[src/rtl/pipe_mult_sched_if.sv]
`default_nettype none
// ============================================================================
// Module      : pipe_mult_sched_if
// Description : Bundle of request, multiplier and result signals between the
//               pipe_mult_sched scheduler and its clients / multiplier chain.
//               Optional grant counters appear when PIPE_SCHED_PERF_EN is set.
// Revision    : 1.0 - initial release
// ============================================================================
interface pipe_mult_sched_if #(
    parameter int CNT_W = 3
);
    logic             en;
    logic             req0_valid;
    logic             req0_ready;
    logic [0:31]      req0_x;
    logic [0:31]      req0_y;
    logic             req1_valid;
    logic             req1_ready;
    logic [0:31]      req1_x;
    logic [0:31]      req1_y;
    logic [0:31]      mul_x;
    logic [0:31]      mul_y;
    logic [0:31]      mul_out;
    logic [0:31]      res_data;
    logic             res0_valid;
    logic             res1_valid;
    logic [CNT_W-1:0] inflight;
    logic             idle;
`ifdef PIPE_SCHED_PERF_EN
    logic [15:0]      grant0_cnt;
    logic [15:0]      grant1_cnt;

    // Scheduler side
    modport slave (
        input  en, req0_valid, req0_x, req0_y, req1_valid, req1_x, req1_y, mul_out,
        output req0_ready, req1_ready, mul_x, mul_y, res_data, res0_valid, res1_valid,
               inflight, idle, grant0_cnt, grant1_cnt
    );

    // Client / environment side
    modport master (
        output en, req0_valid, req0_x, req0_y, req1_valid, req1_x, req1_y, mul_out,
        input  req0_ready, req1_ready, mul_x, mul_y, res_data, res0_valid, res1_valid,
               inflight, idle, grant0_cnt, grant1_cnt
    );
`else
    // Scheduler side
    modport slave (
        input  en, req0_valid, req0_x, req0_y, req1_valid, req1_x, req1_y, mul_out,
        output req0_ready, req1_ready, mul_x, mul_y, res_data, res0_valid, res1_valid,
               inflight, idle
    );

    // Client / environment side
    modport master (
        output en, req0_valid, req0_x, req0_y, req1_valid, req1_x, req1_y, mul_out,
        input  req0_ready, req1_ready, mul_x, mul_y, res_data, res0_valid, res1_valid,
               inflight, idle
    );
`endif
endinterface
`default_nettype wire

[src/rtl/pipe_mult_sched.sv]
`default_nettype none
// ============================================================================
// Module      : pipe_mult_sched
// Description : Round-robin scheduler sharing one pipelined FP32 multiplier
//               between two requesters. Issues at most one operand pair per
//               cycle from registers, tracks each op with a tag shift register
//               and steers the result back to its issuer.
//               Optional macro PIPE_SCHED_PERF_EN adds per-requester grant
//               counters (grant0_cnt / grant1_cnt).
// Revision    : 1.0 - initial release
// ============================================================================
module pipe_mult_sched #(
    parameter int PIPE_LAT = 3,
    parameter int CNT_W    = 3
) (
    input  wire logic          clk,
    input  wire logic          rst,
    pipe_mult_sched_if.slave   bus
);

    localparam int TAG_N = PIPE_LAT + 1;

    // Grant logic signals
    logic w_req0;
    logic w_req1;
    logic w_xfer;
    logic w_gnt_id;

    // Registered state
    logic             rr_ptr_q,   rr_ptr_d;
    logic [0:31]      mul_x_q,    mul_x_d;
    logic [0:31]      mul_y_q,    mul_y_d;
    logic [TAG_N-1:0] tag_v_q,    tag_v_d;
    logic [TAG_N-1:0] tag_id_q,   tag_id_d;
    logic [CNT_W-1:0] inflight_q, inflight_d;

    logic w_last_v;
    logic w_last_id;

    // Grant arbitration: requests are masked while disabled or held in reset
    always_comb begin
        w_req0   = bus.en & bus.req0_valid & ~rst;
        w_req1   = bus.en & bus.req1_valid & ~rst;
        w_xfer   = w_req0 | w_req1;
        w_gnt_id = (w_req0 & w_req1) ? rr_ptr_q : w_req1;
    end

    assign bus.req0_ready = w_xfer & ~w_gnt_id;
    assign bus.req1_ready = w_xfer &  w_gnt_id;

    assign w_last_v  = tag_v_q[TAG_N-1];
    assign w_last_id = tag_id_q[TAG_N-1];

    // Next-state for pointer, issue registers, tag pipe and in-flight counter
    always_comb begin
        rr_ptr_d   = rr_ptr_q;
        mul_x_d    = mul_x_q;
        mul_y_d    = mul_y_q;
        inflight_d = inflight_q;

        if (w_xfer) begin
            rr_ptr_d = ~w_gnt_id;
            mul_x_d  = w_gnt_id ? bus.req1_x : bus.req0_x;
            mul_y_d  = w_gnt_id ? bus.req1_y : bus.req0_y;
        end

        // Tags advance every cycle; stage 0 is loaded alongside mul_x/mul_y
        if (TAG_N > 1) begin
            tag_v_d  = {tag_v_q[TAG_N-2:0],  w_xfer};
            tag_id_d = {tag_id_q[TAG_N-2:0], w_gnt_id};
        end else begin
            tag_v_d  = TAG_N'(w_xfer);
            tag_id_d = TAG_N'(w_gnt_id);
        end

        // Issue and retire in the same cycle cancel out
        case ({w_xfer, w_last_v})
            2'b10:   inflight_d = inflight_q + CNT_W'(1);
            2'b01:   inflight_d = inflight_q - CNT_W'(1);
            default: inflight_d = inflight_q;
        endcase
    end

    // State registers; reset discards every in-flight tag
    always_ff @(posedge clk or posedge rst) begin
        if (rst) begin
            rr_ptr_q   <= 1'b0;
            mul_x_q    <= 32'h0;
            mul_y_q    <= 32'h0;
            tag_v_q    <= '0;
            tag_id_q   <= '0;
            inflight_q <= '0;
        end else begin
            rr_ptr_q   <= rr_ptr_d;
            mul_x_q    <= mul_x_d;
            mul_y_q    <= mul_y_d;
            tag_v_q    <= tag_v_d;
            tag_id_q   <= tag_id_d;
            inflight_q <= inflight_d;
        end
    end

    assign bus.mul_x      = mul_x_q;
    assign bus.mul_y      = mul_y_q;
    assign bus.res_data   = bus.mul_out;
    assign bus.res0_valid = w_last_v & ~w_last_id;
    assign bus.res1_valid = w_last_v &  w_last_id;
    assign bus.inflight   = inflight_q;
    assign bus.idle       = (inflight_q == '0) & ~w_xfer;

`ifdef PIPE_SCHED_PERF_EN
    logic [15:0] grant0_cnt_q, grant0_cnt_d;
    logic [15:0] grant1_cnt_q, grant1_cnt_d;

    // Grant counters wrap naturally at 16 bits
    always_comb begin
        grant0_cnt_d = grant0_cnt_q + 16'(bus.req0_ready);
        grant1_cnt_d = grant1_cnt_q + 16'(bus.req1_ready);
    end

    // Grant counter registers
    always_ff @(posedge clk or posedge rst) begin
        if (rst) begin
            grant0_cnt_q <= 16'h0;
            grant1_cnt_q <= 16'h0;
        end else begin
            grant0_cnt_q <= grant0_cnt_d;
            grant1_cnt_q <= grant1_cnt_d;
        end
    end

    assign bus.grant0_cnt = grant0_cnt_q;
    assign bus.grant1_cnt = grant1_cnt_q;
`endif

endmodule
`default_nettype wire
[src/flat_wrapper.sv]
// flat-port wrapper written by rule: the top's interface ports become plain ports
module pipe_mult_sched_flat 
#(
    parameter int PIPE_LAT = 3,
    parameter int CNT_W    = 3
)
  (clk, rst, bus_en, bus_req0_valid, bus_req0_x, bus_req0_y, bus_req1_valid, bus_req1_x, bus_req1_y, bus_mul_out, bus_req0_ready, bus_req1_ready, bus_mul_x, bus_mul_y, bus_res_data, bus_res0_valid, bus_res1_valid, bus_inflight, bus_idle);
  pipe_mult_sched_if #(.CNT_W(CNT_W)) bus_i ();
  input  wire logic clk;
  input  wire logic rst;
  input wire logic [$bits(bus_i.en)-1:0] bus_en;
  input wire logic [$bits(bus_i.req0_valid)-1:0] bus_req0_valid;
  input wire logic [$bits(bus_i.req0_x)-1:0] bus_req0_x;
  input wire logic [$bits(bus_i.req0_y)-1:0] bus_req0_y;
  input wire logic [$bits(bus_i.req1_valid)-1:0] bus_req1_valid;
  input wire logic [$bits(bus_i.req1_x)-1:0] bus_req1_x;
  input wire logic [$bits(bus_i.req1_y)-1:0] bus_req1_y;
  input wire logic [$bits(bus_i.mul_out)-1:0] bus_mul_out;
  output wire logic [$bits(bus_i.req0_ready)-1:0] bus_req0_ready;
  output wire logic [$bits(bus_i.req1_ready)-1:0] bus_req1_ready;
  output wire logic [$bits(bus_i.mul_x)-1:0] bus_mul_x;
  output wire logic [$bits(bus_i.mul_y)-1:0] bus_mul_y;
  output wire logic [$bits(bus_i.res_data)-1:0] bus_res_data;
  output wire logic [$bits(bus_i.res0_valid)-1:0] bus_res0_valid;
  output wire logic [$bits(bus_i.res1_valid)-1:0] bus_res1_valid;
  output wire logic [$bits(bus_i.inflight)-1:0] bus_inflight;
  output wire logic [$bits(bus_i.idle)-1:0] bus_idle;
  assign bus_i.en = bus_en;
  assign bus_i.req0_valid = bus_req0_valid;
  assign bus_i.req0_x = bus_req0_x;
  assign bus_i.req0_y = bus_req0_y;
  assign bus_i.req1_valid = bus_req1_valid;
  assign bus_i.req1_x = bus_req1_x;
  assign bus_i.req1_y = bus_req1_y;
  assign bus_i.mul_out = bus_mul_out;
  assign bus_req0_ready = bus_i.req0_ready;
  assign bus_req1_ready = bus_i.req1_ready;
  assign bus_mul_x = bus_i.mul_x;
  assign bus_mul_y = bus_i.mul_y;
  assign bus_res_data = bus_i.res_data;
  assign bus_res0_valid = bus_i.res0_valid;
  assign bus_res1_valid = bus_i.res1_valid;
  assign bus_inflight = bus_i.inflight;
  assign bus_idle = bus_i.idle;
  pipe_mult_sched #(.PIPE_LAT(PIPE_LAT), .CNT_W(CNT_W)) u_core (.clk(clk), .rst(rst), .bus(bus_i));
endmodule
[config.mk]
export PLATFORM = ihp-sg13g2
export DESIGN_NAME = pipe_mult_sched_flat
export DESIGN_NICKNAME = d
export VERILOG_FILES = /design/src/rtl/pipe_mult_sched_if.sv /design/src/rtl/pipe_mult_sched.sv /design/src/flat_wrapper.sv
export SDC_FILE = /design/constraint.sdc
export NUM_CORES = 1
export LEC_CHECK = 0
export ABC_AREA = 0
export ABC_CLOCK_PERIOD_IN_PS = 1800
export BUFFER_PORTS_ARGS = -buffer_cell sg13g2_buf_2
export CORE_MARGIN = 24
export CORE_UTILIZATION = 40
export DETAILED_ROUTE_END_ITERATION = 7
export GPL_ROUTABILITY_DRIVEN = 0
export PLACE_DENSITY = 0.78
export SLEW_MARGIN = 20
export SYNTH_ARGS = -nofsm -noshare
export SYNTH_HDL_FRONTEND = slang
export SYNTH_SLANG_ARGS = --single-unit
[constraint.sdc]
create_clock -name clk -period 1.8 [get_ports clk]
set_input_delay 0.27 -clock clk [delete_from_list [all_inputs] [get_ports clk]]
set_output_delay 0.27 -clock clk [all_outputs]
set_load 0.02 [all_outputs]
[ihp-sg13g2_excerpts/config.mk]
# Excerpt of ihp-sg13g2/config.mk
# A value set with ?= is a default, which the design's own settings replace.
export DONT_USE_CELLS += \
sg13g2_lgcp_1 \
sg13g2_sighold \
sg13g2_slgcp_1 \
sg13g2_dfrbp_2
export IO_PLACER_V ?= Metal2
export IO_PLACER_H ?= Metal3
export MIN_ROUTING_LAYER    ?= Metal2
export MAX_ROUTING_LAYER    ?= Metal5
[ihp-sg13g2_excerpts/tech.lef]
# Excerpt of ihp-sg13g2/lef/sg13g2_tech.lef
LAYER Metal2
  TYPE ROUTING ;
  DIRECTION VERTICAL ;
  PITCH 0.48 ;
  WIDTH 0.20 ;
END Metal2
LAYER Metal3
  TYPE ROUTING ;
  DIRECTION HORIZONTAL ;
  PITCH 0.42 ;
  WIDTH 0.20 ;
END Metal3
LAYER Metal4
  TYPE ROUTING ;
  DIRECTION VERTICAL ;
  PITCH 0.48 ;
  WIDTH 0.20 ;
END Metal4
LAYER Metal5
  TYPE ROUTING ;
  DIRECTION HORIZONTAL ;
  PITCH 0.42 ;
  WIDTH 0.20 ;
END Metal5
# Excerpt of ihp-sg13g2/lef/sg13g2_stdcell.lef
SITE CoreSite
  CLASS CORE ;
  SIZE 0.48 BY 3.78 ;
END CoreSite
[ihp-sg13g2_excerpts/setRC.tcl]
# Excerpt of ihp-sg13g2/setRC.tcl
# Resistance in kohm and capacitance in pF, per um of wire. Final timing uses extracted values instead.
set_layer_rc -layer Metal2 -resistance 2.53519E-03 -capacitance 1.69121E-04
set_layer_rc -layer Metal3 -resistance 1.54329E-03 -capacitance 1.82832E-04
set_layer_rc -layer Metal4 -resistance 6.31424E-04 -capacitance 1.66454E-04
set_layer_rc -layer Metal5 -resistance 6.84051E-04 -capacitance 8.57431E-05
set_wire_rc -signal -resistance 2.07259E-03 -capacitance 1.73072E-04
set_wire_rc -clock -resistance 2.48603E-03 -capacitance 1.44812E-04
[ihp-sg13g2_excerpts/cells.lib]
/* Parts of the Liberty data used for synthesis and timing (excerpt, values as in the source). It
   holds, for a selection of cell families, the type with the most total area after synthesis of the
   first run. Some cells of the worst setup path after layout of the first run are included. Some of
   that path's arcs have their delay table, in full. The other tables are samples, cut to their
   first index points. Other cells, attributes and tables are omitted. */
/* ihp-sg13g2/lib/sg13g2_stdcell_typ_1p20V_25C.lib */
library (sg13g2_stdcell_typ_1p20V_25C) {
  delay_model : table_lookup;
  capacitive_load_unit (1,pf);
  leakage_power_unit : "1pW";
  time_unit : "1ns";
  voltage_unit : "1V";
  nom_temperature : 25;
  nom_voltage : 1.2;
  operating_conditions (sg13g2_stdcell_typ_1p20V_25C) {
    process : 1;
    temperature : 25;
    voltage : 1.2;
  }
  power_lut_template (POWER_7x7ds1) {
    variable_1 : input_transition_time;
    variable_2 : total_output_net_capacitance;
  }
  lu_table_template (TIMING_DELAY_7x7ds1) {
    variable_1 : input_net_transition;
    variable_2 : total_output_net_capacitance;
  }
  power_lut_template (passive_POWER_7x1ds1) {
    variable_1 : input_transition_time;
  }
  cell (sg13g2_a21oi_1) {
    area : 9.072;
    cell_leakage_power : 114.477;
    pin (Y) {
      direction : "output";
      function : "!((A1*A2)+B1)";
      internal_power () {
        related_pin : "B1";
        rise_power (POWER_7x7ds1) {
          index_1 ("0.0186, 0.0966");
          index_2 ("0.001, 0.0234, 0.039");
          values ( \
            "0.00220478, 0.00264468, 0.0026041", \
            "0.00214634, 0.00240001, 0.00244723" \
          );
        }
      }
    }
    pin (A1) {
      direction : "input";
      capacitance : 0.00301392;
      rise_capacitance : 0.00298592;
      fall_capacitance : 0.00304192;
    }
    pin (A2) {
      direction : "input";
      capacitance : 0.00304949;
      rise_capacitance : 0.00309582;
      fall_capacitance : 0.00300316;
    }
    pin (B1) {
      direction : "input";
      capacitance : 0.00287829;
      rise_capacitance : 0.0029488;
      fall_capacitance : 0.00280779;
    }
  }
  cell (sg13g2_and3_1) {
    area : 12.7008;
    pin (X) {
      direction : "output";
      function : "(A*B*C)";
      timing () {
        related_pin : "B";
        timing_sense : positive_unate;
        timing_type : combinational;
        cell_rise (TIMING_DELAY_7x7ds1) {
          index_1 ("0.0186, 0.0966, 0.174, 0.3294, 0.6408, 1.263, 2.5074");
          index_2 ("0.001, 0.0234, 0.039, 0.0648, 0.108, 0.18, 0.3");
          values ( \
            "0.0991048, 0.174572, 0.218677, 0.290269, 0.409874, 0.608918, 0.940411", \
            "0.129781, 0.205969, 0.250111, 0.321909, 0.441341, 0.640349, 0.971786", \
            "0.152556, 0.230409, 0.27465, 0.346648, 0.466386, 0.665333, 0.997062", \
            "0.186527, 0.267492, 0.311633, 0.383739, 0.503387, 0.701837, 1.03332", \
            "0.234867, 0.322889, 0.367178, 0.438386, 0.558913, 0.758174, 1.09012", \
            "0.300565, 0.402416, 0.448567, 0.520572, 0.640538, 0.838875, 1.17102", \
            "0.391261, 0.51569, 0.567002, 0.641074, 0.761564, 0.960369, 1.2917" \
          );
        }
      }
    }
    pin (A) {
      direction : "input";
      capacitance : 0.00253572;
      rise_capacitance : 0.0025286;
      fall_capacitance : 0.00254283;
    }
    pin (B) {
      direction : "input";
      capacitance : 0.00251441;
      rise_capacitance : 0.00255653;
      fall_capacitance : 0.00247229;
    }
    pin (C) {
      direction : "input";
      capacitance : 0.00252248;
      rise_capacitance : 0.00257661;
      fall_capacitance : 0.00246835;
    }
  }
  cell (sg13g2_dfrbpq_1) {
    area : 48.9888;
    cell_leakage_power : 510.516;
    pin (Q) {
      direction : "output";
      function : "IQ";
      timing () {
        related_pin : "CLK";
        timing_sense : non_unate;
        timing_type : rising_edge;
        cell_rise (TIMING_DELAY_7x7ds1) {
          index_1 ("0.0186, 0.0966, 0.174, 0.3294, 0.6408, 1.263, 2.5074");
          index_2 ("0.001, 0.0234, 0.039, 0.0648, 0.108, 0.18, 0.3");
          values ( \
            "0.156312, 0.221556, 0.264872, 0.336742, 0.456284, 0.655461, 0.98727", \
            "0.193883, 0.259702, 0.303134, 0.374646, 0.494267, 0.693571, 1.02603", \
            "0.219552, 0.28525, 0.328671, 0.400172, 0.519756, 0.718981, 1.05283", \
            "0.258003, 0.323679, 0.367198, 0.438686, 0.558207, 0.75734, 1.0894", \
            "0.313349, 0.378983, 0.422406, 0.494019, 0.613563, 0.812697, 1.14462", \
            "0.389671, 0.455303, 0.498808, 0.570266, 0.689911, 0.889149, 1.22102", \
            "0.492522, 0.55849, 0.601935, 0.673454, 0.793027, 0.992345, 1.32417" \
          );
        }
      }
    }
    pin (CLK) {
      direction : "input";
      capacitance : 0.00276968;
      rise_capacitance : 0.00296935;
      fall_capacitance : 0.00253673;
      internal_power () {
        rise_power (passive_POWER_7x1ds1) {
          index_1 ("0.0186, 0.0966");
          values ( \
            "0.0110468, 0.0106605" \
          );
        }
      }
    }
    pin (D) {
      direction : "input";
      capacitance : 0.00141962;
      rise_capacitance : 0.00140953;
      fall_capacitance : 0.00142972;
    }
    pin (RESET_B) {
      direction : "input";
      capacitance : 0.00508666;
      rise_capacitance : 0.00509659;
      fall_capacitance : 0.00507838;
    }
    ff (IQ,IQN) {
      clear : "RESET_B'";
      clocked_on : "CLK";
      next_state : "D";
    }
  }
  cell (sg13g2_nand2b_1) {
    area : 9.072;
    pin (Y) {
      direction : "output";
      function : "!(!A_N*B)";
      timing () {
        related_pin : "A_N";
        timing_sense : positive_unate;
        timing_type : combinational;
        cell_rise (TIMING_DELAY_7x7ds1) {
          index_1 ("0.0186, 0.0966, 0.174, 0.3294, 0.6408, 1.263, 2.5074");
          index_2 ("0.001, 0.0234, 0.039, 0.0648, 0.108, 0.18, 0.3");
          values ( \
            "0.0520899, 0.117563, 0.161084, 0.23316, 0.35317, 0.5536, 0.887144", \
            "0.0854411, 0.151485, 0.195193, 0.267197, 0.387421, 0.587662, 0.921631", \
            "0.106475, 0.173123, 0.216762, 0.288729, 0.409, 0.609352, 0.943071", \
            "0.136113, 0.205001, 0.248552, 0.320037, 0.440378, 0.640785, 0.97438", \
            "0.176159, 0.251246, 0.294552, 0.365985, 0.48575, 0.68581, 1.01954", \
            "0.230913, 0.318409, 0.361631, 0.432675, 0.552261, 0.75204, 1.08467", \
            "0.301708, 0.409804, 0.456663, 0.529058, 0.649462, 0.848381, 1.18183" \
          );
        }
      }
    }
    pin (A_N) {
      direction : "input";
      capacitance : 0.00224218;
      rise_capacitance : 0.0022721;
      fall_capacitance : 0.00221226;
    }
    pin (B) {
      direction : "input";
      capacitance : 0.00302537;
      rise_capacitance : 0.00314371;
      fall_capacitance : 0.00290704;
    }
  }
  cell (sg13g2_o21ai_1) {
    area : 9.072;
    cell_leakage_power : 126.64;
    pin (Y) {
      direction : "output";
      function : "!((A1+A2)*B1)";
    }
    pin (A1) {
      direction : "input";
      capacitance : 0.00337155;
      rise_capacitance : 0.00346418;
      fall_capacitance : 0.00327892;
    }
    pin (A2) {
      direction : "input";
      capacitance : 0.0033406;
      rise_capacitance : 0.00352754;
      fall_capacitance : 0.00315366;
    }
    pin (B1) {
      direction : "input";
      capacitance : 0.00320963;
      rise_capacitance : 0.00329962;
      fall_capacitance : 0.00311964;
    }
  }
}
Yosys cells after proc, flatten, opt, wreduce, memory -nomap -nowiden
Index checks and enable logic that the tools add are counted.
{"block": "op_classes", "add_sub_neg": 2, "n_eq_ne": 2, "mux": 4, "bitwise_logic": 15, "n_reduce_logical": 2}
{"operator": "$mux W32", "n": 2}
{"operator": "$and A1 B1 Y1", "n": 10}
{"operator": "$pmux W3 S2", "n": 1}
{"operator": "$not A1 Y1", "n": 4}
{"operator": "$add A3 B1 Y3 const B", "n": 1}
{"operator": "$logic_not A3 Y1", "n": 1}
{"operator": "$sub A3 B1 Y3 const B", "n": 1}
{"operator": "$eq A2 B1 Y1 const B", "n": 1}
{"operator": "$eq A2 B2 Y1 const B", "n": 1}
{"operator": "$reduce_bool A2 Y1", "n": 1}
{"operator": "$mux W1", "n": 1}
{"operator": "$or A1 B1 Y1", "n": 1}
{"block": "word_totals", "ff_bits": 76, "input_bits": 165, "output_inout_bits": 104, "word_cells": 31}

Logic depth before layout (Yosys ltp)
Gate-level depths: netlist of the first run.
{"block": "logic_depth", "word_depth": 6, "ltp_mapped": 7, "ltp_nobuf": 5}

Worst setup path before layout of the first run
Ideal clock, no wire load.
{"block": "synth_timing", "path_kind": "input -> output", "from": "in bus_req1_valid", "to": "out bus_idle", "t_arrival_ps": 899, "t_required_ps": 1530, "path_slack_ps": 631, "cell_stages": 5, "path_buffers": 1, "path_cell_list": "or2_1 -> nand2_2 -> inv_2 -> buf_2 -> nor4_1"}
{"block": "synth_between", "elab_chain_len": 5}
{"element": "from (decl)", "line": "flat_wrapper.sv:15", "source": "input wire logic [$bits(bus_i.req1_valid)-1:0] bus_req1_valid;"}
{"element": "$and A1 B1 Y1 (2 in series)", "line": "pipe_mult_sched.sv:43", "source": "w_req1 = bus.en & bus.req1_valid & ~rst;"}
{"element": "$or A1 B1 Y1", "line": "pipe_mult_sched.sv:44", "source": "w_xfer = w_req0 | w_req1;"}
{"element": "net u_core.w_xfer", "line": "pipe_mult_sched.sv:26", "source": "logic w_xfer;"}
{"element": "$not A1 Y1", "line": "pipe_mult_sched.sv:109", "source": "assign bus.idle = (inflight_q == '0) & ~w_xfer;"}
{"element": "$and A1 B1 Y1", "line": "pipe_mult_sched.sv:109"}
{"element": "to (decl)", "line": "flat_wrapper.sv:27", "source": "output wire logic [$bits(bus_i.idle)-1:0] bus_idle;"}
The timed path passes the listed nets, and every way through them passes these cells.

Worst setup path after layout of the first run
{"block": "layout_timing", "from": "reg u_core.rr_ptr_q", "to": "out bus_req1_ready"}
{"block": "layout_between", "elab_chain_len": 2}
{"element": "from (decl)", "line": "pipe_mult_sched.sv:30", "source": "logic rr_ptr_q, rr_ptr_d;"}
{"element": "from (signal assigned)", "line": "pipe_mult_sched.sv:94", "source": "rr_ptr_q <= rr_ptr_d;"}
{"element": "$mux W1", "line": "pipe_mult_sched.sv:45", "source": "w_gnt_id = (w_req0 & w_req1) ? rr_ptr_q : w_req1;"}
{"element": "$and A1 B1 Y1", "line": "pipe_mult_sched.sv:49", "source": "assign bus.req1_ready = w_xfer & w_gnt_id;"}
{"element": "to (decl)", "line": "flat_wrapper.sv:20", "source": "output wire logic [$bits(bus_i.req1_ready)-1:0] bus_req1_ready;"}
No other way between the ends.

The excerpt's cells in the synthesized netlist of the first run
{"lib_cell": "dfrbpq_1", "n": 76, "area_um2": 3723.1}
{"lib_cell": "a21oi_1", "n": 65, "area_um2": 589.7}
{"lib_cell": "o21ai_1", "n": 64, "area_um2": 580.6}
{"lib_cell": "and3_1", "n": 2, "area_um2": 25.4}
{"lib_cell": "nand2b_1", "n": 1, "area_um2": 9.1}
{"lib_cell": "other types (18)", "n": 209, "area_um2": 1863.3}
{"lib_cell": "all cells", "n": 417, "area_um2": 6791.2}

Cell delays on the worst setup path of the routed design of the first run
Loads are pin plus wire capacitance. Wire resistance can move a delay away from a plain table lookup.
{"block": "layout_launch", "path_kind": "register -> output", "launch_clock_arrival_ns": 0.3221}
{"lib_cell": "dfrbpq_1", "pins": "CLK to Q", "edge_in_out": "rise to rise", "input_wire_delay_ns": 0.0000, "input_slew_ns": 0.0328, "load_cap_pF": 0.0118, "cell_delay_ns": 0.1946, "t_out_ns": 0.5167}
{"lib_cell": "nand2b_1", "pins": "A_N to Y", "edge_in_out": "rise to rise", "input_wire_delay_ns": 0.0001, "input_slew_ns": 0.0569, "load_cap_pF": 0.0036, "cell_delay_ns": 0.0762, "t_out_ns": 0.5930}
{"lib_cell": "and3_1", "pins": "B to X", "edge_in_out": "rise to rise", "input_wire_delay_ns": 0.0000, "input_slew_ns": 0.0314, "load_cap_pF": 0.0492, "cell_delay_ns": 0.2507, "t_out_ns": 0.8438}
{"lib_cell": "buf_2", "pins": "A to X", "edge_in_out": "rise to rise", "input_wire_delay_ns": 0.0026, "input_slew_ns": 0.2073, "load_cap_pF": 0.0456, "cell_delay_ns": 0.1963, "t_out_ns": 1.0427}
{"lib_cell": "buf_2", "pins": "A to X", "edge_in_out": "rise to rise", "input_wire_delay_ns": 0.0010, "input_slew_ns": 0.1041, "load_cap_pF": 0.0255, "cell_delay_ns": 0.1338, "t_out_ns": 1.1775}
{"block": "layout_path_end", "t_arrival_ns": 1.1779, "t_required_ns": 1.5300, "path_slack_ns": 0.3521}

==> impl_results.md, run 1 <==
* Crit path depth at 4
* Clock sinks at 76
* Slowest stage delay, CP at between 200 and 300 ps
* Die height at 178 um
* Hold-fix buffers, CTS at 0
* Leak at 521 nW
* Bufs and invs on worst path at 2
* Post-CTS Setup Bufs at 0
* Critical path class: flip-flop to primary output
* Post-synthesis cell type count at 23
* Setup Viol. Count Final at 0
* Final Max Slew Viols at 0
* Worst-skew pair later-pin latency at 320 ps
* Crit. End Element: primary output
* Tot GR Track Use at 0.0799
* P&R area growth vs syn at 29.3%
* Metal2 WL at 9.78 mm
* Final Cycle Share at 0.804
* I/O Buffers at 204
* Max-fanout violation count at 1
* Root buffer cell: buf_4
* Max Root-Sink Buffers at 2
* RSZ-0062 raised after global routing: no
* Layout Cells excl Fill at approximately 640
* Commonest non-fill, non-tap cell in the layout: buf_2
* Ys Warns at 1
* Outcome: finished, violations left
* Synth area leaders: dfrbpq_1 (55%), a21oi_1 (8.7%), o21ai_1 (8.5%)
* DIE AREA at around 32000 um2
* Synthesized cell area at 6790 um2
* Vias in the first global route at 3816
* GRT overflow at 0
* Metal4 wire len at 184 um
* First drt pass iteration count at 4
* Most frequent cells in the layout: buf_2 (209), dfrbpq_1 (76), nand2_1 (65), a21oi_1 (65)
* Max-cap check violation count at 0
* Largest net degree at the start of global routing at 17
* Startpoint Class: flip-flop
* Max_slew headroom at 0.902
* Starting Density at 0.419
* Clk_skew at 2.27 ps
* Area of the multi-input gates at 2330 um2
* Num ports at 269
* Syn Nets at 582
* Hold path depth at 3
* WL per Instance at roughly 30 um
* Fin nets at 800
* Max Freq at between 600 and 700 MHz
* Yosys top cell area share at 0.548
* Worst vdd ir at 4.19 mV
* Total clock buffers created by CTS at 17
* Critical Path AT at about 1200 ps
* Filler cells at just over 900
* Sequential element share of the synthesized area at 0.548
* Critical Path Fanout Max at 8
* Wire length on Metal3 at about 9.5 mm
* Post-CTS resize count at 0
* Pwr dens at 542 nW/um2
* Hold Vio Cnt, Final at 0
* Hold Path Class: input pin to flip-flop
* R2R cell count at 6
* Detailed placement HPWL at 16.5 mm
* Number of routed nets with antenna violations at 0
* CTS tree: done
* Die width at 178 um
* Data required time at the worst endpoint at ~1500 ps
* Placed Instances at 616
* N_diodes at 0
* CTS clk-pin slew, worst paths at 30 ps
* Slowest CP cell: and3_1
* Routed vias/inst at 5.56
* Most Frequent Cell on Critical Path: buf_2
* Core area at 16200 um2
* Cell taking the most area after synthesis: dfrbpq_1
* Failing checks: fanout limit
* Worst-path cell chain: nand2b_1 -> and3_1 -> buf_2 -> buf_2
* Via count at 3539
* Detailed Route Iter0 Violations at 142
* Max H-tree Level at 4
* Tmin final at roughly 1400 ps
* Initial antenna violation count at 0
* Cells after Synth at between 400 and 500
* Synthesized area per cell at 16.3 um2
* FF/Latch Area at 3720 um2
* CP delay by family, top: simple AND/OR/NAND/NOR gates
* Post-route setup TNS at 0 ps
* Least-Margin Pin Slew at 245 ps
* First-pass GRT wire length at 27.8 mm
* Num rows at 33
* N_taps at 0
* Ratio of cells with drive above 1 in the final layout at 0.363
* Total length of routed wires at 19.4 mm
* DRC at 0
* Register bit total from synthesis at 76
-- worst register-to-register path: stages, from the launching register on --
cell and delay [ps]:
dfrbpq_1 190, nand2b_1 80, and3_1 250, buf_2 200
buf_1 190, nor2_1 80, o21ai_1 90
-- synthesized netlist by cell type, drive strengths merged --
library cell	count
and2	2
a21oi	65
xnor2	4
nor2	64
inv	2
a22oi	2
a21o	1
nor2b	5
buf	61
nor4	1
o21ai	64
dfrbpq	76
or2	1
nand2b	1
and3	2
nand2	66
-- path summary, 6_finish.rpt --
check                                         from                   end  slack (ps)
min in group asynchronous                      rst   u_core.bus.mul_y[3]         370
worst max register to register     u_core.rr_ptr_q  u_core.bus.mul_x[14]         590
worst max-delay path               u_core.rr_ptr_q        bus_req1_ready         350
max in group asynchronous                      rst   u_core.bus.mul_x[8]         970
worst min-delay path                bus_req1_y[28]   u_core.bus.mul_y[3]         160
worst min register to register  u_core.tag_id_q[0]    u_core.tag_id_q[1]         190
-- stage by stage --
step	area [um2]	util	power (mW)	hold slack, ps	setup slack [ps]
4_1_cts	8780	0.541	4.80	143	315
3_3_place_gp	8370	0.516	3.66	184	435
5_1_grt	8780	0.541	4.96	132	231
3_5_place_dp	8370	0.516	3.68	184	364
2_1_floorplan	6790	-	3.27	184	0.961
6_report	8780	0.541	4.76	158	352
-- layout make-up --
| class | instances | area share |
|---|---|---|
| flip-flops and latches | 76 | 0.424 |
| multi-input cells | 278 | 0.266 |
| repair buffers | 260 | 0.262 |
| clock buffers | 17 | 0.0446 |
| clock inverters | 4 | 0.00248 |
| inverters | 2 | 0.00145 |
-- where the power goes --
part           switching (mW)  internal, mW
Clock                   0.437         0.674
Combinational           0.499         0.361
Sequential              0.123          2.66
Total                    1.06          3.70
-- sequential cells by signal, indices dropped and copies added (netlist names) --
register             flops
u_core.bus.mul_x        32
u_core.bus.mul_y        32
u_core.tag_id_q          4
u_core.tag_v_q           4
u_core.bus.inflight      3
u_core.rr_ptr_q          1
-- per-layer routing --
metal	part of all wire	vias up	global-route usage
Metal5	0	-	0
Metal2	0.50	1629	0.184
Metal3	0.49	54	0.139
Metal1	-	1856	-
Metal4	0.0095	0	0.00143
-- cells by family (layout without fill, tap and decap cells) --
group | Yosys count | in the layout | share of synthesized area
AOI/OAI and AO/OA | 132 | 132 | 0.177
DFF | 76 | 76 | 0.548
xor gates and xnor gates | 4 | 4 | 0.00855
and+or+nand+nor | 142 | 142 | 0.157
buffers and inverters | 63 | 283 | 0.108
Note: power is estimated with default switching activity, not from simulation.
==> run 2: changes to the inputs <==
--- a/config.mk
+++ b/config.mk
@@ -6,13 +6,13 @@
 export NUM_CORES = 1
 export LEC_CHECK = 0
 export ABC_AREA = 0
-export ABC_CLOCK_PERIOD_IN_PS = 1800
+export ABC_CLOCK_PERIOD_IN_PS = 1400
 export BUFFER_PORTS_ARGS = -buffer_cell sg13g2_buf_2
 export CORE_MARGIN = 24
-export CORE_UTILIZATION = 40
+export CORE_UTILIZATION = 44
 export DETAILED_ROUTE_END_ITERATION = 7
 export GPL_ROUTABILITY_DRIVEN = 0
-export PLACE_DENSITY = 0.78
+export PLACE_DENSITY = 0.81
 export SLEW_MARGIN = 20
 export SYNTH_ARGS = -nofsm -noshare
 export SYNTH_HDL_FRONTEND = slang
==> constraint.sdc (replaced) <==
create_clock -name clk -period 1.4 [get_ports clk]
set_input_delay 0.21 -clock clk [delete_from_list [all_inputs] [get_ports clk]]
set_output_delay 0.21 -clock clk [all_outputs]
set_load 0.02 [all_outputs]
==> impl_results.md, run 2 (synthesis gave the netlist of run 1 again) <==
* GRT overflow at 0 (unchanged)
* First drt pass iteration count at 5 (was 4)
* FF-to-FF setup slack at 350 ps (was 590 ps)
* Pwr dens at 690 nW/um2 (was 542 nW/um2)
* Core area at 15000 um2 (was 16200 um2)
* Starting Density at 0.453 (was 0.419)
* Total length of routed wires at 19.4 mm (about the same)
* Most frequent cells in the layout: buf_2 (210), dfrbpq_1 (76), nand2_1 (65), a21oi_1 (65) (was buf_2 (209), dfrbpq_1 (76), nand2_1 (65), a21oi_1 (65))
* First-pass GRT wire length at 27.8 mm (about the same)
* Via count at 3606 (was 3539)
* Startpoint Class: flip-flop (unchanged)
* Critical path class: flip-flop to primary output (unchanged)
* Min-delay src: bus_req1_x[3] (was bus_req1_y[28])
* Hold path depth at 3 (unchanged)
* Switching part of the total power at 0.222 (was 0.223)
* Slowest stage delay, CP at 200 ps (was 250 ps)
* Routed vias/inst at 5.57 (was 5.56)
* Slowest CP cell: and3_1 (unchanged)
* Least-Margin Pin Slew at 237 ps (was 245 ps)
* Post-route setup TNS at 0 ps (unchanged)
* Max Root-Sink Buffers at 2 (unchanged)
* Tot GR Track Use at 0.0856 (was 0.0799)
* Die height at 172 um (was 178 um)
* DIE AREA at 29700 um2 (was 31800 um2)
* P&R area growth vs syn at 30.7% (was 29.3%)
* Final Cycle Share at 0.894
* I/O Buffers at 204 (unchanged)
* Most Frequent Cell on Critical Path: buf_2 (unchanged)
* Critical Path AT at 1040 ps (was 1180 ps)
* Setup Viol. Count Final at 0 (unchanged)
* Clock sinks at 76 (unchanged)
* Num ports at 269 (unchanged)
* Leak at 444 nW (was 521 nW)
* Worst-skew pair later-pin latency at 330 ps (was 320 ps)
* Die width at 172 um (was 178 um)
* WL per Instance at 29.9 um (was 30.5 um)
* Root buffer cell: buf_4 (unchanged)
* Max-fanout violation count at 1 (unchanged)
* Ratio of cells with drive above 1 in the final layout at 0.365 (was 0.363)
* Clk_skew at 3.96 ps (was 2.27 ps)
* CP delay by family, top: buffers and inverters (was simple AND/OR/NAND/NOR gates)
* Number of routed nets with antenna violations at 0 (unchanged)
* Reg-to-reg endpoint: u_core.bus.mul_y[31] (was u_core.bus.mul_x[14])
* Bufs and invs on worst path at 2 (unchanged)
* Post-CTS Setup Bufs at 0 (unchanged)
* Hold Path Class: input pin to flip-flop (unchanged)
* CTS clk-pin slew, worst paths at 30 ps (about the same)
* Worst r2r src: u_core.rr_ptr_q (unchanged)
* Crit. End Element: primary output (unchanged)
* Hold-fix buffers, CTS at 0 (unchanged)
* N_taps at 0 (unchanged)
* Largest net degree at the start of global routing at 17 (unchanged)
* Psw at 1.36 mW (was 1.06 mW)
* Combinational power share at 0.183 (was 0.181)
* Worst-path cell chain: nand2_1 -> and3_1 -> buf_2 -> buf_2 (was nand2b_1 -> and3_1 -> buf_2 -> buf_2)
* Data required time at the worst endpoint at 1190 ps (was 1530 ps)
* Tmin final at 1250 ps
* Critical Path Fanout Max at 8 (unchanged)
* R2R cell count at 6 (unchanged)
* Hold Crit Endpoint: u_core.bus.mul_x[28] (was u_core.bus.mul_y[3])
* Hold Vio Cnt, Final at 0 (unchanged)
* Max_slew headroom at 0.905 (was 0.902)
* Failing checks: fanout limit (unchanged)
* Clock share of power at 0.233 (was 0.234)
* Initial antenna violation count at 0 (unchanged)
* N_diodes at 0 (unchanged)
* Worst vdd ir at 11.7 mV (was 4.19 mV)
* Fin nets at 810 (was 800)
* Internal at 4.76 mW (was 3.70 mW)
* RSZ-0062 raised after global routing: no (unchanged)
* Reg power frac at 0.584 (was 0.585)
* Core Util, Final at 0.593 (was 0.541)
* CTS tree: done (unchanged)
* Max Freq at 799 MHz
* Outcome: finished, violations left (unchanged)
* Total clock buffers created by CTS at 17 (unchanged)
* Detailed placement HPWL at 16.3 mm (was 16.5 mm)
* Post-CTS resize count at 0 (unchanged)
* Vias in the first global route at 3906 (was 3816)
* Commonest non-fill, non-tap cell in the layout: buf_2 (unchanged)
* DRC at 0 (unchanged)
* Max H-tree Level at 4 (unchanged)
* Final Max Slew Viols at 0 (unchanged)
* Max-cap check violation count at 0 (unchanged)
* Detailed Route Iter0 Violations at 144 (was 142)
* Num rows at 32 (was 33)
[run 2: cell count changes in the layout (fill, tap and decap cells not counted)]
cell	previous run	this run
buf_1	49	55
buf_4	1	4
buf_2	209	210
inv_1	5	4
inv_2	1	2
[run 2: area by class of cell]
| type | count | area [um2] |
|---|---|---|
| Fill cell | 796 | 6100 |
| Sequential cell | 76 | 3720 |
| Timing Repair Buffer | 270 | 2400 |
| Multi-Input combinational cell | 278 | 2330 |
| Clock buffer | 17 | 392 |
| Clock inverter | 4 | 21.8 |
| Inverter | 2 | 14.5 |
[run 2: stage by stage]
step | instances | hold WS [ps] | setup slack [ps] | area, um2 | power (mW)
global placement | 625 | 184 | 229 | 8460 | 4.70
floorplan | 417 | 184 | 321 | 6790 | 4.20
finish | 647 | 91.1 | 149 | 8880 | 6.13
detailed placement | 626 | 186 | 93.4 | 8460 | 4.73
CTS | 647 | 76.2 | 130 | 8880 | 6.16
global route | 647 | 60.4 | 45.7 | 8880 | 6.37
[run 2: worst max path at each step]
stage	from	endpoint	slack, ps	depth (start not counted)
global route	u_core.rr_ptr_q	bus_req0_ready	50	4
floorplan	rst	u_core.bus.inflight[0]	320	1
finish	u_core.rr_ptr_q	bus_req0_ready	150	4
CTS	u_core.rr_ptr_q	bus_req0_ready	130	4
detailed placement	bus_en	u_core.bus.mul_y[17]	90	9
global placement	bus_en	u_core.bus.mul_x[11]	230	7
[run 2: metal layers]
layer / global-route usage / vias up / routed length (um)
Metal1: - / 1871 / -
Metal2: 0.206 / 1649 / 10000
Metal3: 0.141 / 82 / 8960
Metal4: 0.00292 / 4 / 366
Metal5: 0 / - / 8
[run 2: worst min-delay path, cell delays in order]
cell and delay [ps]:
buf_2 60, a21oi_1 70, o21ai_1 50
[run 2: power groups by stage]
stage | clock (mW) | combinational (mW) | sequential [mW]
after global placement | 0 | 1.11 | 3.59
after detailed placement | 0 | 1.13 | 3.60
after floorplan | 0 | 0.417 | 3.79
after global routing | 1.54 | 1.22 | 3.61
final | 1.43 | 1.12 | 3.58
after CTS | 1.45 | 1.13 | 3.58
==> run 3: changes to the inputs <==
--- a/config.mk
+++ b/config.mk
@@ -9,10 +9,11 @@
 export ABC_CLOCK_PERIOD_IN_PS = 1400
 export BUFFER_PORTS_ARGS = -buffer_cell sg13g2_buf_2
 export CORE_MARGIN = 24
-export CORE_UTILIZATION = 44
+export CORE_UTILIZATION = 43
 export DETAILED_ROUTE_END_ITERATION = 7
 export GPL_ROUTABILITY_DRIVEN = 0
-export PLACE_DENSITY = 0.81
+export PLACE_DENSITY = 0.8
+export SKIP_LAST_GASP = 1
 export SLEW_MARGIN = 20
 export SYNTH_ARGS = -nofsm -noshare
 export SYNTH_HDL_FRONTEND = slang
==> impl_results.md, run 3 (synthesis gave the netlist of run 1 again) <==
* Routed vias/inst at 5.56 (was 5.57)
* Reg power frac at 0.583 (was 0.584)
* Combinational power share at 0.183 (about the same)
* Most frequent cells in the layout: buf_2 (211), dfrbpq_1 (76), nand2_1 (65), a21oi_1 (65) (was buf_2 (210), dfrbpq_1 (76), nand2_1 (65), a21oi_1 (65))
* Tot GR Track Use at 0.0832 (was 0.0856)
* Total length of routed wires at 19.1 mm (was 19.4 mm)
* Fin area at 8880 um2 (about the same)
* Hold Vio Cnt, Final at 0 (unchanged)
* Vias in the first global route at 3875 (was 3906)
* Post-route setup TNS at 0 ps (unchanged)
* Largest net degree at the start of global routing at 17 (unchanged)
* Detailed placement HPWL at 16.1 mm (was 16.3 mm)
* Hold Path Class: input pin to flip-flop (unchanged)
* Hold path depth at 3 (unchanged)
* Core area at 15200 um2 (was 15000 um2)
* Post-CTS resize count at 0 (unchanged)
* Critical path class: flip-flop to primary output (unchanged)
* Filler cells at 822 (was 796)
* Clock sinks at 76 (unchanged)
* I/O Buffers at 204 (unchanged)
* Data required time at the worst endpoint at 1190 ps (about the same)
* Leak at 453 nW (was 444 nW)
* Max Root-Sink Buffers at 2 (unchanged)
* Crit. End Element: primary output (unchanged)
* CTS tree: done (unchanged)
* Starting Density at 0.448 (was 0.453)
* Setup Viol. Count Final at 0 (unchanged)
* Core Util, Final at 0.586 (was 0.593)
* Max Freq at 785 MHz (was 799 MHz)
* Final Cycle Share at 0.910 (was 0.894)
* Number of routed nets with antenna violations at 0 (unchanged)
* Fin nets at 807 (was 810)
* Area of the multi-input gates at 2330 um2 (unchanged)
* Num rows at 32 (unchanged)
* Die height at 174 um (was 172 um)
* GRT overflow at 0 (unchanged)
* R2R cell count at 6 (unchanged)
* Root buffer cell: buf_4 (unchanged)
* Initial antenna violation count at 0 (unchanged)
* Die width at 174 um (was 172 um)
* Hold slack at 89.0 ps (was 91.1 ps)
* P&R area growth vs syn at 30.7% (about the same)
* DIE AREA at 30200 um2 (was 29700 um2)
* Max H-tree Level at 4 (unchanged)
* Outcome: finished, violations left (unchanged)
* Post-CTS Setup Bufs at 0 (unchanged)
* Clock share of power at 0.234 (was 0.233)
* Worst slack, placed at 145 ps (was 93.4 ps)
* Internal at 4.77 mW (was 4.76 mW)
* Pwr dens at 691 nW/um2 (was 690 nW/um2)
* WL per Instance at 29.7 um (was 29.9 um)
* Max_slew headroom at 0.907 (was 0.905)
* Critical Path AT at 1060 ps (was 1040 ps)
* Tmin final at 1270 ps (was 1250 ps)
* Ratio of cells with drive above 1 in the final layout at 0.368 (was 0.365)
* CTS clk-pin slew, worst paths at 30 ps (about the same)
* Total clock buffers created by CTS at 17 (unchanged)
* Commonest non-fill, non-tap cell in the layout: buf_2 (unchanged)
* Critical Path Fanout Max at 8 (unchanged)
* Max-cap check violation count at 0 (unchanged)
* Detailed Route Iter0 Violations at 183 (was 144)
* FF/Latch Area at 3720 um2 (unchanged)
* First drt pass iteration count at 4 (was 5)
* Failing checks: fanout limit (unchanged)
* Startpoint Class: flip-flop (unchanged)
* Final Max Slew Viols at 0 (unchanged)
* Worst-skew pair later-pin latency at 330 ps (about the same)
* Via count at 3579 (was 3606)
* N_diodes at 0 (unchanged)
* Least-Margin Pin Slew at 232 ps (was 237 ps)
* RSZ-0062 raised after global routing: no (unchanged)
* Hold-fix buffers, CTS at 0 (unchanged)
* Psw at 1.36 mW (about the same)
* Clk_skew at 2.55 ps (was 3.96 ps)
* Switching part of the total power at 0.223 (was 0.222)
* N_taps at 0 (unchanged)
* Worst vdd ir at 12.2 mV (was 11.7 mV)
* Num ports at 269 (unchanged)
* Max-fanout violation count at 1 (unchanged)
* First-pass GRT wire length at 28.1 mm (was 27.8 mm)
* Crit path setup slack, layout at 127 ps (was 149 ps)
* DRC at 0 (unchanged)
* Placement Cell Area at 8460 um2 (about the same)
## run 3: changes by cell type in the layout (fill, tap and decap cells not counted)
cell,change
buf_8,+2
buf_1,-4
buf_4,-2
buf_2,+1
## run 3: worst max-delay path, stage by stage (launching register included)
cell and delay [ps]:
dfrbpq_1 200, nand2b_1 80, and3_1 160, buf_2 160, buf_2 130
## run 3: cell type report
cell class | count | share of cell area
clock inverters | 4 | 0.00245
multi-input cells | 278 | 0.263
flip-flops and latches | 76 | 0.419
clock buffers | 17 | 0.0442
inverters | 2 | 0.00164
repair buffers | 267 | 0.270
## run 3: power by group through the flow
stage / combinational [mW] / sequential, mW / clock [mW]
4_1_cts: 1.14 / 3.58 / 1.47
5_1_grt: 1.22 / 3.61 / 1.56
3_3_place_gp: 1.11 / 3.59 / 0
2_1_floorplan: 0.417 / 3.79 / 0
6_report: 1.12 / 3.58 / 1.43
3_5_place_dp: 1.13 / 3.60 / 0
## run 3: final timing paths
path	from	end	slack, ps
setup / recovery	u_core.rr_ptr_q	bus_req1_ready	130
hold / removal	bus_req1_x[9]	u_core.bus.mul_x[22]	90
setup reg to reg	u_core.rr_ptr_q	u_core.bus.mul_y[31]	300
hold reg to reg	u_core.tag_id_q[1]	u_core.tag_id_q[2]	200
max in group asynchronous	rst	u_core.bus.mul_x[30]	840
min in group asynchronous	rst	u_core.bus.mul_y[7]	170
## run 3: layer usage
metal | GRT usage | wire length [um] | up-vias
Metal1 | - | - | 1861
Metal2 | 0.207 | 10200 | 1633
Metal3 | 0.130 | 8450 | 85
Metal4 | 0.00481 | 440 | 0
Metal5 | 0 | 0 | -
## run 3: through the flow
step | total power, mW | instances
after floorplan | 4.20 | 417
after global placement | 4.70 | 623
after detailed placement | 4.74 | 623
after CTS | 6.18 | 644
after global routing | 6.39 | 644
final | 6.13 | 644
